--- src/rtl/serial_subtractor_8b.sv ---
// Bit-serial subtractor: diff = in_a - in_b - bin, one bit per clock, LSB first.
// Optional signed-overflow output is built when SUB_SIGNED_OVF_EN is defined.
module serial_subtractor_8b #(
  parameter int WIDTH = 8
) (
  input  logic             clk,
  input  logic             rst_n,
  input  logic             start,
  input  logic [WIDTH-1:0] in_a,
  input  logic [WIDTH-1:0] in_b,
  input  logic             bin,
  output logic             start_ready,
  output logic             out_valid,
  input  logic             out_ready,
  output logic [WIDTH-1:0] diff,
  output logic             bout
`ifdef SUB_SIGNED_OVF_EN
  ,
  output logic             ovf
`endif
);

  localparam int CNT_W = (WIDTH > 1) ? $clog2(WIDTH) : 1;

  typedef enum logic [1:0] {
    IDLE  = 2'd0,
    SHIFT = 2'd1,
    DONE  = 2'd2
  } state_t;

  state_t           state, state_nx;
  logic [WIDTH-1:0] a_sh, b_sh;
  logic             br;
  logic [CNT_W-1:0] cnt;
  logic             accept, last_bit;
  logic             a_i, b_i, d, br_nx;

  assign start_ready = (state == IDLE) || ((state == DONE) && out_ready);
  assign accept      = start && start_ready;
  assign out_valid   = (state == DONE);
  assign last_bit    = (cnt == CNT_W'(WIDTH - 1));

  // One full-subtractor cell, fed from the LSB of the right-shifting operands.
  assign a_i   = a_sh[0];
  assign b_i   = b_sh[0];
  assign d     = a_i ^ b_i ^ br;
  assign br_nx = (~a_i & b_i) | (br & ~(a_i ^ b_i));

  // NOTE: sequential state uses non-blocking (<=) so every register samples
  // pre-edge values; blocking here would create order-dependent simulation.
  always_ff @(posedge clk or negedge rst_n) begin
    if (!rst_n) state <= IDLE;
    else        state <= state_nx;
  end

  // NOTE: state_nx gets a default before the case so no path leaves it
  // unassigned, which would otherwise infer a latch.
  always_comb begin
    state_nx = state;
    case (state)
      IDLE:    if (accept) state_nx = SHIFT;
      SHIFT:   if (last_bit) state_nx = DONE;
      DONE: begin
        if (accept)         state_nx = SHIFT;
        else if (out_ready) state_nx = IDLE;
      end
      default: state_nx = IDLE;
    endcase
  end

  // diff doubles as the result shift register; it only moves during SHIFT,
  // so it holds through DONE and afterwards in IDLE.
  always_ff @(posedge clk or negedge rst_n) begin
    if (!rst_n) begin
      a_sh <= '0;
      b_sh <= '0;
      br   <= 1'b0;
      cnt  <= '0;
      diff <= '0;
      bout <= 1'b0;
    end else if (accept) begin
      a_sh <= in_a;
      b_sh <= in_b;
      br   <= bin;
      cnt  <= '0;
    end else if (state == SHIFT) begin
      a_sh <= a_sh >> 1;
      b_sh <= b_sh >> 1;
      br   <= br_nx;
      diff <= {d, diff[WIDTH-1:1]};
      cnt  <= cnt + CNT_W'(1);
      if (last_bit) bout <= br_nx;
    end
  end

`ifdef SUB_SIGNED_OVF_EN
  // Operand MSBs are shifted out early, so keep copies for the overflow term.
  logic a_msb, b_msb;

  always_ff @(posedge clk or negedge rst_n) begin
    if (!rst_n) begin
      a_msb <= 1'b0;
      b_msb <= 1'b0;
      ovf   <= 1'b0;
    end else if (accept) begin
      a_msb <= in_a[WIDTH-1];
      b_msb <= in_b[WIDTH-1];
    end else if ((state == SHIFT) && last_bit) begin
      ovf <= (a_msb != b_msb) && (d != a_msb);
    end
  end
`endif

endmodule

--- config.mk ---
export PLATFORM = ihp-sg13g2
export DESIGN_NAME = serial_subtractor_8b
export DESIGN_NICKNAME = d
export VERILOG_FILES = /design/src/rtl/serial_subtractor_8b.sv
export SDC_FILE = /design/constraint.sdc
export NUM_CORES = 1
export LEC_CHECK = 0
export ABC_AREA = 1
export BUFFER_PORTS_ARGS = -buffer_cell sg13g2_buf_2
export CAP_MARGIN = 0
export CORE_ASPECT_RATIO = 1.75
export CORE_MARGIN = 20
export CORE_UTILIZATION = 30
export CTS_CLUSTER_DIAMETER = 120
export CTS_CLUSTER_SIZE = 5
export DETAILED_ROUTE_END_ITERATION = 6
export SLEW_MARGIN = 20
export SYNTH_ARGS = -nofsm -noshare
export SYNTH_HDL_FRONTEND = slang
export SYNTH_SLANG_ARGS = --single-unit
--- constraint.sdc ---
create_clock -name clk -period 2.1 [get_ports clk]
set_clock_uncertainty 0.15 [all_clocks]
set_input_delay 0.21 -clock clk [delete_from_list [all_inputs] [get_ports clk]]
set_output_delay 0.21 -clock clk [all_outputs]
set_load 0.02 [all_outputs]
* Word-level counts from Yosys, hierarchy flattened
Cells that the tools add are included.
W data, S select, Z words.
** Storage, ports and cells
- Flip-flop bits (word level) :: 31
- Input bits :: 21
- Output and inout bits :: 11
- Logic and storage cells :: 43
** Cells by class
- Add/sub/neg operators :: 1
- Equality and inequality tests :: 6
- Mux-type cells :: 13
- Bitwise logic cells :: 8
- Reductions and logical operators :: 8
** Operators with widths (count)
- $mux W8 :: 4
- $mux W2 :: 4
- $mux W3 :: 2
- $pmux W2 S3 :: 1
- $reduce_and A3 Y1 :: 2
- $ne A2 B2 Y1 const B :: 2
- $add A3 B1 Y3 const B :: 1
- $eq A3 B3 Y1 const B :: 1
- $ne A3 B1 Y1 const B :: 1
- $not A1 Y1 :: 3
- $and A1 B1 Y1 :: 2
- $eq A2 B1 Y1 const B :: 1
- $eq A2 B2 Y1 const B :: 1
- $logic_and A1 B1 Y1 :: 2
- $logic_not A2 Y1 :: 1
- $mux W1 :: 2
- $reduce_and A2 Y1 :: 1
- $reduce_bool A2 Y1 :: 1
- $xor A1 B1 Y1 :: 2
- $logic_or A1 B1 Y1 :: 1
- $or A1 B1 Y1 :: 1

* Logic depth before layout (Yosys ltp)
Gate-level depths: netlist (run 1).
- Depth after elaboration :: 6
- Mapped depth :: 7
- Depth with buffers taken out :: 6

* Worst setup path after synthesis (run 1)
OpenSTA, ideal clock, no wires.
- Kind :: input port to flip-flop
- Start point :: input out_ready
- End point :: register a_sh[0]
- Setup time :: 0.125 ns
- Data arrival time :: 0.622 ns
- Required time :: 1.825 ns
- Slack :: 1.203 ns
- Cell stages on the path :: 6
- Path buffers :: 1
- Cells stage by stage :: inv_1 > nand2_1 > nand3_1 > buf_1 > nand3_1 > nand3_1
** Between the ends
- Cells in the longest elaborated chain, start to end :: 4
- Elaborated cells on any way between the ends :: 5
- Classes of those cells :: mux: 1; reduce/logical: 4
** Ends and longest elaborated chain
- from (decl) :: RTL line 14 : input logic out_ready,
- $logic_and A1 B1 Y1 * :: RTL line 38 : assign start_ready = (state == IDLE) || ((state == DONE) && out_ready);
- $logic_or A1 B1 Y1 * :: RTL line 38
- $logic_and A1 B1 Y1 * :: RTL line 39 : assign accept = start && start_ready;
- $mux W8 or $reduce_bool A2 Y1 (tied branches)
- to (signal assigned) :: RTL line 82 : a_sh <= in_a;
- to (signal assigned) :: RTL line 87 : a_sh <= a_sh >> 1;
- to (decl) :: RTL line 32 : logic [WIDTH-1:0] a_sh, b_sh;
Every way passes the cells marked *; elsewhere a longest branch is shown, timed or not.
A chain may end at the register's enable or synchronous reset.

* Worst setup path in the final report (run 1)
- Start point :: register state[0]
- End point :: register b_sh[1]
** Between the ends
- Cells in the longest elaborated chain, start to end :: 5
- Elaborated cells on any way between the ends :: 8
- Classes of those cells :: eq/ne: 2; mux: 1; reduce/logical: 5
** Ends and longest elaborated chain
- from (decl) :: RTL line 31 : state_t state, state_nx;
- from (signal assigned) :: RTL line 53 : else state <= state_nx;
- $eq A2 B2 Y1 :: RTL line 38
- $logic_and A1 B1 Y1 :: RTL line 38
- $logic_or A1 B1 Y1 :: RTL line 38
- $logic_and A1 B1 Y1 :: RTL line 39
- $mux W8 or $reduce_bool A2 Y1 (tied branches)
- to (signal assigned) :: RTL line 83 : b_sh <= in_b;
- to (signal assigned) :: RTL line 88 : b_sh <= b_sh >> 1;
- to (decl) :: RTL line 32
Several ways; a longest one is shown, not always the timed one.

==> metrics.txt, run 1 <==
status complete, no violations; Syn Area/Cell 16.4 um^2; delay-heaviest family, CP buffers and inverters; Critical Path Fanout Max 8; Buf/Inv on CP 4; Via density 5.62; Reg clk slew, reported paths around 0.040 ns; Root Driver buf_4; io pins 32; final net count approximately 230; synth unique cells 20; largest family of logic cells by synthesized area simple AND/OR/NAND/NOR gates; DIE WIDTH approximately 110 um; Leak 328 nW; Simple-Gate Fraction of Synth Area 0.282; Initial DRC Count 48; final core occ 0.374; iteration count of the initial detailed-routing pass 4; pin count of the biggest net entering global routing 9; CTS tree built; post-synthesis xor/xnor area fraction 0.0113; Seq/Total Area, Yosys 0.594; WP data arrival 1.18 ns; Worst Hold Class input pin to register; drc violations 0; buffers added on ports 31; first-pass GRT wire length 7540 um; Row Count 31; vias in the first global route 1249; fin crit period 1.23 ns; Worst Path Class, Setup register to register; H-tree depth 3; Synth Net Count 177; pins over their fanout limit 0; Max Clk Rate 0.815 GHz; Critical Path Start Type register; Slew @ Worst Pin about 0.25 ns; Compound-Gate Fraction of Synth Area 0.0511; Power Density 728 nW/um^2; drt total wl 4720 um; Final Hold Fails 0; Cell Area, Synth 2560 um^2; DR WL/cell 22.8 um; initial antenna violation count 0; crit-path max cell delay 0.19 ns; Slew Limit Headroom 0.902; most frequent cells in the layout 36 x nand2_1, 34 x nand3_1, 31 x dfrbpq_1, 31 x buf_2, 16 x buf_1; FILL cells 550; Worst Path Required 2.05 ns; gr usage total 0.0403; maximum vdd drop 0.00691 V; Final Max Tran Viols 0; commonest non-fill, non-tap cell in the layout nand2_1; Synth Register Bits 31; Die Area 17800 um^2; clock sink count 31; CP max-delay cell dfrbpq_1; Tcrit/Tclk final 0.584; CTS buffer count 9; Gate Count Post-Synth 156; Tapcells 0; Finish-stage setup viols 0; Skew-Pair Late Insertion Delay 0.22 ns; multiplexer share of the synthesized area 0.00709; Setup TNS 0 ns; share of layout cells above drive strength 1 0.208; remaining global-route overflow 0; Setup crit end kind register; core area 8160 um^2; Placer Congestion between 0.4 and 0.5; crit path cell chain inv_1 -> nand3_1 -> inv_1 -> buf_1 -> buf_1 -> nand2_1 -> nand3_1; DPL Wire Length 3670 um; post-route ant nets 0; RSZ-0062 raised after global routing false; Inserted Diodes 0; Clock Path Buffers 2; max-cap viol count 0; initial core utilization 0.314; Area Overhead vs Synth 19.3%; Die Ht ~160 um; Ys Warns 1; total vias in the final route 1164
## where the power goes
| group | total [mW] | switching, mW | internal [mW] |
|---|---|---|---|
| Clock | 0.294 | 0.136 | 0.158 |
| Sequential | 1.28 | 0.0940 | 1.18 |
| Combinational | 0.648 | 0.386 | 0.262 |
## path summary, 6_finish.rpt
check,from,endpoint,slack [ns],cells past startpoint
setup / recovery,state[0],b_sh[1],0.87,7
hold / removal,in_b[4],b_sh[4],0.03,3
setup reg to reg,state[0],b_sh[1],0.87,7
hold reg to reg,a_sh[7],a_sh[7],0.15,2
max in group asynchronous,rst_n,cnt[2],1.27,3
min in group asynchronous,rst_n,b_sh[7],0.05,1
## worst register-to-register path, delay by kind of cell, from the launching register on
| family | cells | stage delay [ns] |
|---|---|---|
| and+or+nand+nor | 3 | 0.25 |
| buffers and inverters | 4 | 0.52 |
| DFF | 1 | 0.19 |
## state kept, by name (all words and copies together) (netlist names)
signal / flops
diff: 8
state: 2
bout: 1
a_sh: 8
cnt: 3
b_sh: 8
br: 1
## cell type report
type                       count  area, um^2  area share
sequential                    31        1520       0.498
clock inverter                 1        5.44     0.00178
clock buffer                   9         131      0.0428
multi-input combinational    105         900       0.295
timing repair buffer          49         430       0.141
inverter                      12        67.1      0.0220
## timing repair
action	4_1_cts	5_1_grt
hold endpoints to repair	0	2
setup buffers	0	0
hold buffers	0	2
resized for setup	0	0
## per-layer routing
| layer | wire length [um] | vias to the layer above | GRT usage |
|---|---|---|---|
| Metal2 | 2520 | 516 | 0.100 |
| Metal3 | 2170 | 5 | 0.0656 |
| Metal4 | 27 | 0 | 0 |
| Metal5 | 0 | - | 0 |
| Metal1 | - | 643 | - |
## through the flow
step / worst slack [ns] / std cells / power (mW) / hold WS [ns] / cell area (um^2)
2_1_floorplan: 1.20 / 156 / 1.73 / 0.127 / 2560
3_3_place_gp: 0.800 / 195 / 1.93 / 0.141 / 2880
3_5_place_dp: 0.793 / 195 / 1.94 / 0.140 / 2880
4_1_cts: 0.863 / 205 / 2.25 / 0.00534 / 3020
5_1_grt: 0.733 / 207 / 2.36 / 0.0125 / 3050
6_report: 0.873 / 207 / 2.22 / 0.0295 / 3050
## cells by family after synthesis
kind of cell           count (synthesis)
buffers and inverters                 20
XOR/XNOR                               2
AND/OR/NAND/NOR                       88
multiplexers                           1
flip-flops                            31
AO/OA/AOI/OAI                         14
## Yosys cell counts (all sizes together)
master / count / area share
nand2: 36 / 0.10
nor2b: 1 / 0.0035
inv: 12 / 0.026
mux2: 1 / 0.0071
dfrbpq: 31 / 0.59
o21ai: 6 / 0.021
buf: 8 / 0.028
nand3: 34 / 0.12
nor2: 12 / 0.035
a21oi: 7 / 0.025
nor3: 4 / 0.017
nand2b: 1 / 0.0035
a21o: 1 / 0.0050
xnor2: 1 / 0.0057
xor2: 1 / 0.0057
Note: power is estimated with default switching activity, not from simulation.
==> run 2, diff against run 1 <==
--- a/config.mk
+++ b/config.mk
@@ -5,7 +5,7 @@
 export SDC_FILE = /design/constraint.sdc
 export NUM_CORES = 1
 export LEC_CHECK = 0
-export ABC_AREA = 1
+export ABC_AREA = 0
 export BUFFER_PORTS_ARGS = -buffer_cell sg13g2_buf_2
 export CAP_MARGIN = 0
 export CORE_ASPECT_RATIO = 1.75
==> constraint.sdc (replaced) <==
create_clock -name clk -period 1.1 [get_ports clk]
set_clock_uncertainty 0.15 [all_clocks]
set_input_delay 0.11 -clock clk [delete_from_list [all_inputs] [get_ports clk]]
set_output_delay 0.11 -clock clk [all_outputs]
set_load 0.02 [all_outputs]
==> run 2 against run 1 <==
Against the previous run:
- combinational power rose by 120%
- sequential cell count did not move
- critical endpoint is now b_sh[3]
- setup slack worse by 0.83 ns
- core utilization increased by 6.1 points
- first-iteration DRC count increased by 17%
- clock-buffer cell count unchanged
- synthesized cell count shrank 18%
- global-route usage is 0.20 points lower
- non-clock buffer count up 19
- critical path depth down 2
- synthesized area is 4.3% lower
==> metrics.txt, run 2 <==
ranking of synthesized cells by area dfrbpq_1 62%, o21ai_1 7.4%, mux2_1 5.9%; core area 7670 um^2 (-5.9%); Syn Area/Cell 19.1 um^2 (+17%); Placer Congestion 0.516 (+3.6%); Die Area 17300 um^2 (-3.0%); Synth top area share 0.620 (+0.0265); Setup crit end kind register; Max Clk Rate 0.947 GHz (+16%); Via density 5.45 (-3.0%); post-route ant nets 0 (unchanged); io pins 32 (unchanged); Final WS setup 0.0436 ns (-0.829 ns); Finish-stage setup viols 0 (unchanged); Cell Area, Synth 2450 um^2 (-4.3%); commonest cells in the netlist 31 x dfrbpq_1, 20 x o21ai_1, 14 x inv_1, 12 x a22oi_1, 10 x nand2_1; H-tree depth 3 (unchanged); CTS tree built; gr usage total 0.0384 (-0.00196); delay-heaviest family, CP simple AND/OR/NAND/NOR gates; Initial DRC Count 56 (+17%); DR WL/cell 23.4 um (+2.6%); Worst Path Class, Setup register to register; Gate Count Post-Synth 128 (-18%); Final Max Tran Viols 0 (unchanged); Final Hold Fails 0 (unchanged); RSZ-0062 raised after global routing true; Seq/Total Area, Yosys 0.620 (+0.0265); FILL cells 463 (-16%); CP max-delay cell dfrbpq_2; most numerous cell in the Yosys netlist dfrbpq_1; final core occ 0.435 (+0.0610); drt total wl 4650 um (-1.4%); final net count 221 (-3.5%); status complete, no violations; crit-path max cell delay 0.20 ns (about the same); Row Count 30 (-3.2%); initial core utilization 0.319 (+0.00547); Worst Hold Class input pin to register; Critical Path Start Type register; iteration count of the initial detailed-routing pass 4 (unchanged); Tapcells 0 (unchanged); total vias in the final route 1085 (-6.8%); first-pass GRT wire length 6960 um (-7.6%); DIE WIDTH 108 um (-1.4%); initial antenna violation count 0 (unchanged); CTS buffer count 9 (unchanged); Slew @ Worst Pin 0.236 ns (-0.0103 ns); fin crit period 1.06 ns (-0.171 ns); pin count of the biggest net entering global routing 9 (unchanged); DPL Wire Length 3540 um (-3.5%); Power Density 1320 nW/um^2 (+82%); Die Ht 160 um (-1.6%); WP data arrival 1.00 ns (-0.18 ns); pins over their fanout limit 0 (unchanged); Leak 294 nW (-10%); share of layout cells above drive strength 1 0.261 (+0.0536); leading area contributor after synthesis dfrbpq_1; Inserted Diodes 0 (unchanged); pre-CTS setup slack 0.0405 ns (-0.753 ns); Synth Register Bits 31 (unchanged); Slew Limit Headroom 0.906 (+0.00409); Post-synth top flop dfrbpq_1; remaining global-route overflow 0 (unchanged); max-cap viol count 0 (unchanged); Area Overhead vs Synth 36.4%; commonest non-fill, non-tap cell in the layout buf_2; Top Registers a_sh (8), b_sh (8), diff (8); Skew-Pair Late Insertion Delay 0.21 ns (about the same); Tcrit/Tclk final 0.960 (+0.376); Reg clk slew, reported paths 0.04 ns (about the same); synth unique cells 19 (-5.0%); most frequent cells in the layout 35 x buf_2, 30 x dfrbpq_1, 20 x o21ai_1; Synth Net Count 149 (-16%); Clock Path Buffers 2 (unchanged); Ys Warns 1 (unchanged); crit path cell chain nor2b_2 -> nor3_2 -> or2_1 -> buf_1 -> o21ai_1; vias in the first global route 1124 (-10%); clock sink count 31 (unchanged); Root Driver buf_4; buffers added on ports 31 (unchanged); Buf/Inv on CP 1 (-3); drc violations 0 (unchanged); Worst Path Required 1.04 ns (-1.01 ns); Power, Total 4.42 mW (+99%); maximum vdd drop 0.00882 V (+28%); Critical Path Fanout Max 4 (-4)
run 2: changes by cell type after synthesis, sizes merged, moves of 4 or more:
cell   before  now
a21oi       7    3
a22oi       0   12
mux2        1    8
nand2      36   10
nand3      34    2
nor2       12    8
o21ai       6   20
run 2: worst reg2reg max path, delay by kind of cell, from the launching register on:
kind / cells / stage delay, ns
compound gates: 1 / 0.07
buf+inv: 1 / 0.10
flops: 1 / 0.20
simple gates: 3 / 0.42
run 2: final cells by class:
class	instances	area (um^2)	share of cell area
flip-flops and latches	31	1520	0.455
repair buffers	68	815	0.244
multi-input cells	76	793	0.237
clock buffers	9	131	0.0391
inverters	14	76.2	0.0228
clock inverters	1	5.44	0.00163
run 2: what timing repair did:
item | in CTS | in global routing
hold buffers | 19 | 0
setup endpoints to repair | 0 | 14
resized for setup | 0 | 9
endpoints found under the hold margin | 20 | 0
setup buffers | 0 | 2
run 2: final timing paths:
path	startpoint	end	slack [ns]	depth (start not counted)
max	state[1]	b_sh[3]	0.04	5
min in group asynchronous	rst_n	b_sh[1]	0.32	2
min	start	b_sh[7]	0.10	6
max in group asynchronous	rst_n	b_sh[4]	0.18	3
max reg2reg	state[1]	b_sh[3]	0.04	5
min reg2reg	b_sh[7]	b_sh[7]	0.15	2
run 2: power by group:
group	switching [mW]	internal, mW	total [mW]
Clock	0.255	0.301	0.556
Combinational	0.673	0.724	1.40
Sequential	0.203	2.26	2.46
Total	1.13	3.29	4.42
run 2: routing by layer:
layer / up-vias / part of all wire / global-route usage / routed length, um
Metal3: 4 / 0.41 / 0.0559 / 1920
Metal2: 481 / 0.58 / 0.104 / 2720
Metal4: 0 / 0.0028 / 0 / 13
Metal5: - / 0 / 0 / 0
Metal1: 600 / - / - / -
run 2: per-stage QoR:
step / hold slack [ns] / std cells / cell area [um^2] / TNS [ns]
2_1_floorplan: 0.0414 / 128 / 2450 / 0
3_3_place_gp: 0.111 / 168 / 2830 / 0
3_5_place_dp: 0.114 / 168 / 2830 / 0
4_1_cts: 0.102 / 197 / 3270 / 0
5_1_grt: 0.101 / 199 / 3340 / -0.0247
6_report: 0.101 / 199 / 3340 / 0
run 2: logic make-up (layout without fill, tap and decap cells):
logic type	after synthesis	count (layout)	synth area share
compound gates	36	36	0.144
xor+xnor	5	5	0.0296
buf+inv	21	92	0.0578
flops	31	31	0.620
mux	8	8	0.0593
simple gates	27	27	0.0896
==> run 3, diff against run 2 <==
--- a/config.mk
+++ b/config.mk
@@ -14,7 +14,9 @@
 export CTS_CLUSTER_DIAMETER = 120
 export CTS_CLUSTER_SIZE = 5
 export DETAILED_ROUTE_END_ITERATION = 6
+export REMOVE_ABC_BUFFERS = 1
 export SLEW_MARGIN = 20
 export SYNTH_ARGS = -nofsm -noshare
 export SYNTH_HDL_FRONTEND = slang
 export SYNTH_SLANG_ARGS = --single-unit
+export TNS_END_PERCENT = 50
==> run 3 against run 2 <==
Against the previous run:
- clock-buffer cell count stayed put
- total power down 1.1%
- clock power down 3%
- register-to-register slack better by 0.02 ns
- via count grew 1.0%
- sequential share of layout area grew 0.14 points
- setup slack improved by 0.017 ns
- routed wire length fell by 3.6%
- die area unchanged
- critical path type unchanged
- critical endpoint is now a_sh[1]
- largest cell class unchanged
- largest power group unchanged
==> metrics.txt, run 3 (synthesized netlist as in run 2, its figures left out) <==
Skew-Pair Late Insertion Delay 0.21 ns (about the same); pre-CTS setup slack 0.0221 ns (-0.0184 ns); CTS tree built; Slew @ Worst Pin 0.227 ns (-0.00900 ns); FILL cells 461 (-0.43%); maximum vdd drop 0.0187 V (+110%); Final Hold Fails 0 (unchanged); placed cell count 173 (+3.0%); Area Overhead vs Synth 35.8%; R2R setup slack 0.06 ns (+0.02 ns); iteration count of the initial detailed-routing pass 4 (unchanged); hold path endpoint cnt[0]; worst reg2reg endpoint a_sh[1]; total vias in the final route 1096 (+1.0%); Hold Path Origin start; buffers added on ports 31 (unchanged); remaining global-route overflow 0 (unchanged); Worst Path Required 1.03 ns (about the same); DIE WIDTH 108 um (unchanged); DR WL/cell 22.2 um (-5.0%); drc violations 0 (unchanged); pins over their fanout limit 0 (unchanged); WP data arrival 0.97 ns (-0.03 ns); Tapcells 0 (unchanged); Placer Congestion 0.504 (-2.3%); worst hold path stage count 5 (-1); Clock Path Buffers 2 (unchanged); commonest non-fill, non-tap cell in the layout buf_2; Max Clk Rate 0.962 GHz (+1.6%); Slew Limit Headroom 0.910 (+0.00359); fin crit period 1.04 ns (-0.0167 ns); status complete, no violations; Critical Path Fanout Max 8 (+4); Finish-stage setup viols 0 (unchanged); drt total wl 4490 um (-3.6%); post-route ant nets 0 (unchanged); Final Instance Count excl. Fillers 202 (+1.5%); Root Driver buf_4; H-tree depth 3 (unchanged); Row Count 30 (unchanged); Via density 5.43 (-0.49%); initial antenna violation count 0 (unchanged); core area 7670 um^2 (unchanged); first-pass GRT wire length 7140 um (+2.6%); crit path cell chain nor2b_2 -> nor3_2 -> buf_8 -> buf_2 -> a22oi_1 -> o21ai_1; RSZ-0062 raised after global routing false; Die Ht 160 um (unchanged); final net count 224 (+1.4%); r2r worst-path depth 6 (+1); Metal3 wire length 1850 um (-3.9%); DPL Wire Length 3490 um (-1.3%); Top Registers a_sh (8), b_sh (8), diff (8); Final Max Tran Viols 0 (unchanged); vias in the first global route 1156 (+2.8%); CTS buffer count 9 (unchanged); CP max-delay cell dfrbpq_1; Multi-input gate area 797 um^2 (+0.46%); Initial DRC Count 54 (-3.6%); DR WL Metal4 81 um (+520%); initial core utilization 0.319 (unchanged); WHS 0.104 ns (+0.00322 ns); share of layout cells above drive strength 1 0.262 (+0.00107); Reg clk slew, reported paths 0.04 ns (about the same); crit-path max cell delay 0.20 ns (about the same); Metal2 Wirelength 2560 um (-5.9%); gr usage total 0.0390 (+0.000650); clock sink count 31 (unchanged); max-cap viol count 0 (unchanged); Worst Hold Class input pin to register; Worst Path Class, Setup register to register; Power, Total 4.37 mW (-1.1%); Die Area 17300 um^2 (unchanged); storage element area 1520 um^2 (-0.12%); Critical Path Start Type register; Power Density 1310 nW/um^2 (-0.71%); Final WS setup 0.0602 ns (+0.0167 ns); most frequent cells in the layout 36 x buf_2, 31 x dfrbpq_1, 20 x o21ai_1; final core occ 0.433 (-0.00189); Inserted Diodes 0 (unchanged); io pins 32 (unchanged); Leak 295 nW (+0.30%); Setup crit end kind register; Tcrit/Tclk final 0.945 (-0.0151); postcts setup bufs 0 (unchanged); pin count of the biggest net entering global routing 9 (unchanged); Critical R2R Launch state[1]
[run 3: what timing repair did]
action,4_1_cts,5_1_grt
setup endpoints to repair,0,15
gates resized for setup,0,10
hold buffers,19,0
endpoints found under the hold margin,21,0
[run 3: layout make-up]
type,count,area share
clock buffers,9,0.0393
clock inverters,1,0.00164
inverters,14,0.0229
multi-input cells,76,0.239
flip-flops and latches,31,0.457
repair buffers,71,0.240
[run 3: worst max-delay path: cells and delay by family, from the launching register on]
family,cells,cell delay (ns)
AO/OA/AOI/OAI,2,0.11
buffers and inverters,2,0.22
AND/OR/NAND/NOR,2,0.23
flip-flops,1,0.20
[run 3: stage by stage]
| step | TNS, ns | instance area, um^2 |
|---|---|---|
| floorplan | -3.40 | 2380 |
| global placement | 0 | 2840 |
| CTS | 0 | 3290 |
| finish | 0 | 3330 |
| detailed placement | 0 | 2840 |
| global route | 0 | 3330 |
[run 3: worst max-delay path by stage]
stage | startpoint | endpoint | cells past startpoint
final | state[1] | a_sh[1] | 6
after global routing | state[1] | a_sh[4] | 6
after CTS | state[1] | b_sh[0] | 6
after detailed placement | state[1] | b_sh[0] | 6
after global placement | state[0] | cnt[2] | 5
after floorplan | state[1] | a_sh[1] | 4
[run 3: where the power goes]
part	internal (mW)	switching, mW
registers	2.26	0.200
logic	0.703	0.664
clock network	0.301	0.239
[run 3: metal layers]
| metal | part of all wire | up-vias | track usage |
|---|---|---|---|
| Metal1 | - | 610 | - |
| Metal2 | 0.57 | 470 | 0.109 |
| Metal3 | 0.41 | 16 | 0.0544 |
| Metal4 | 0.018 | 0 | 0 |
| Metal5 | 0 | - | 0 |
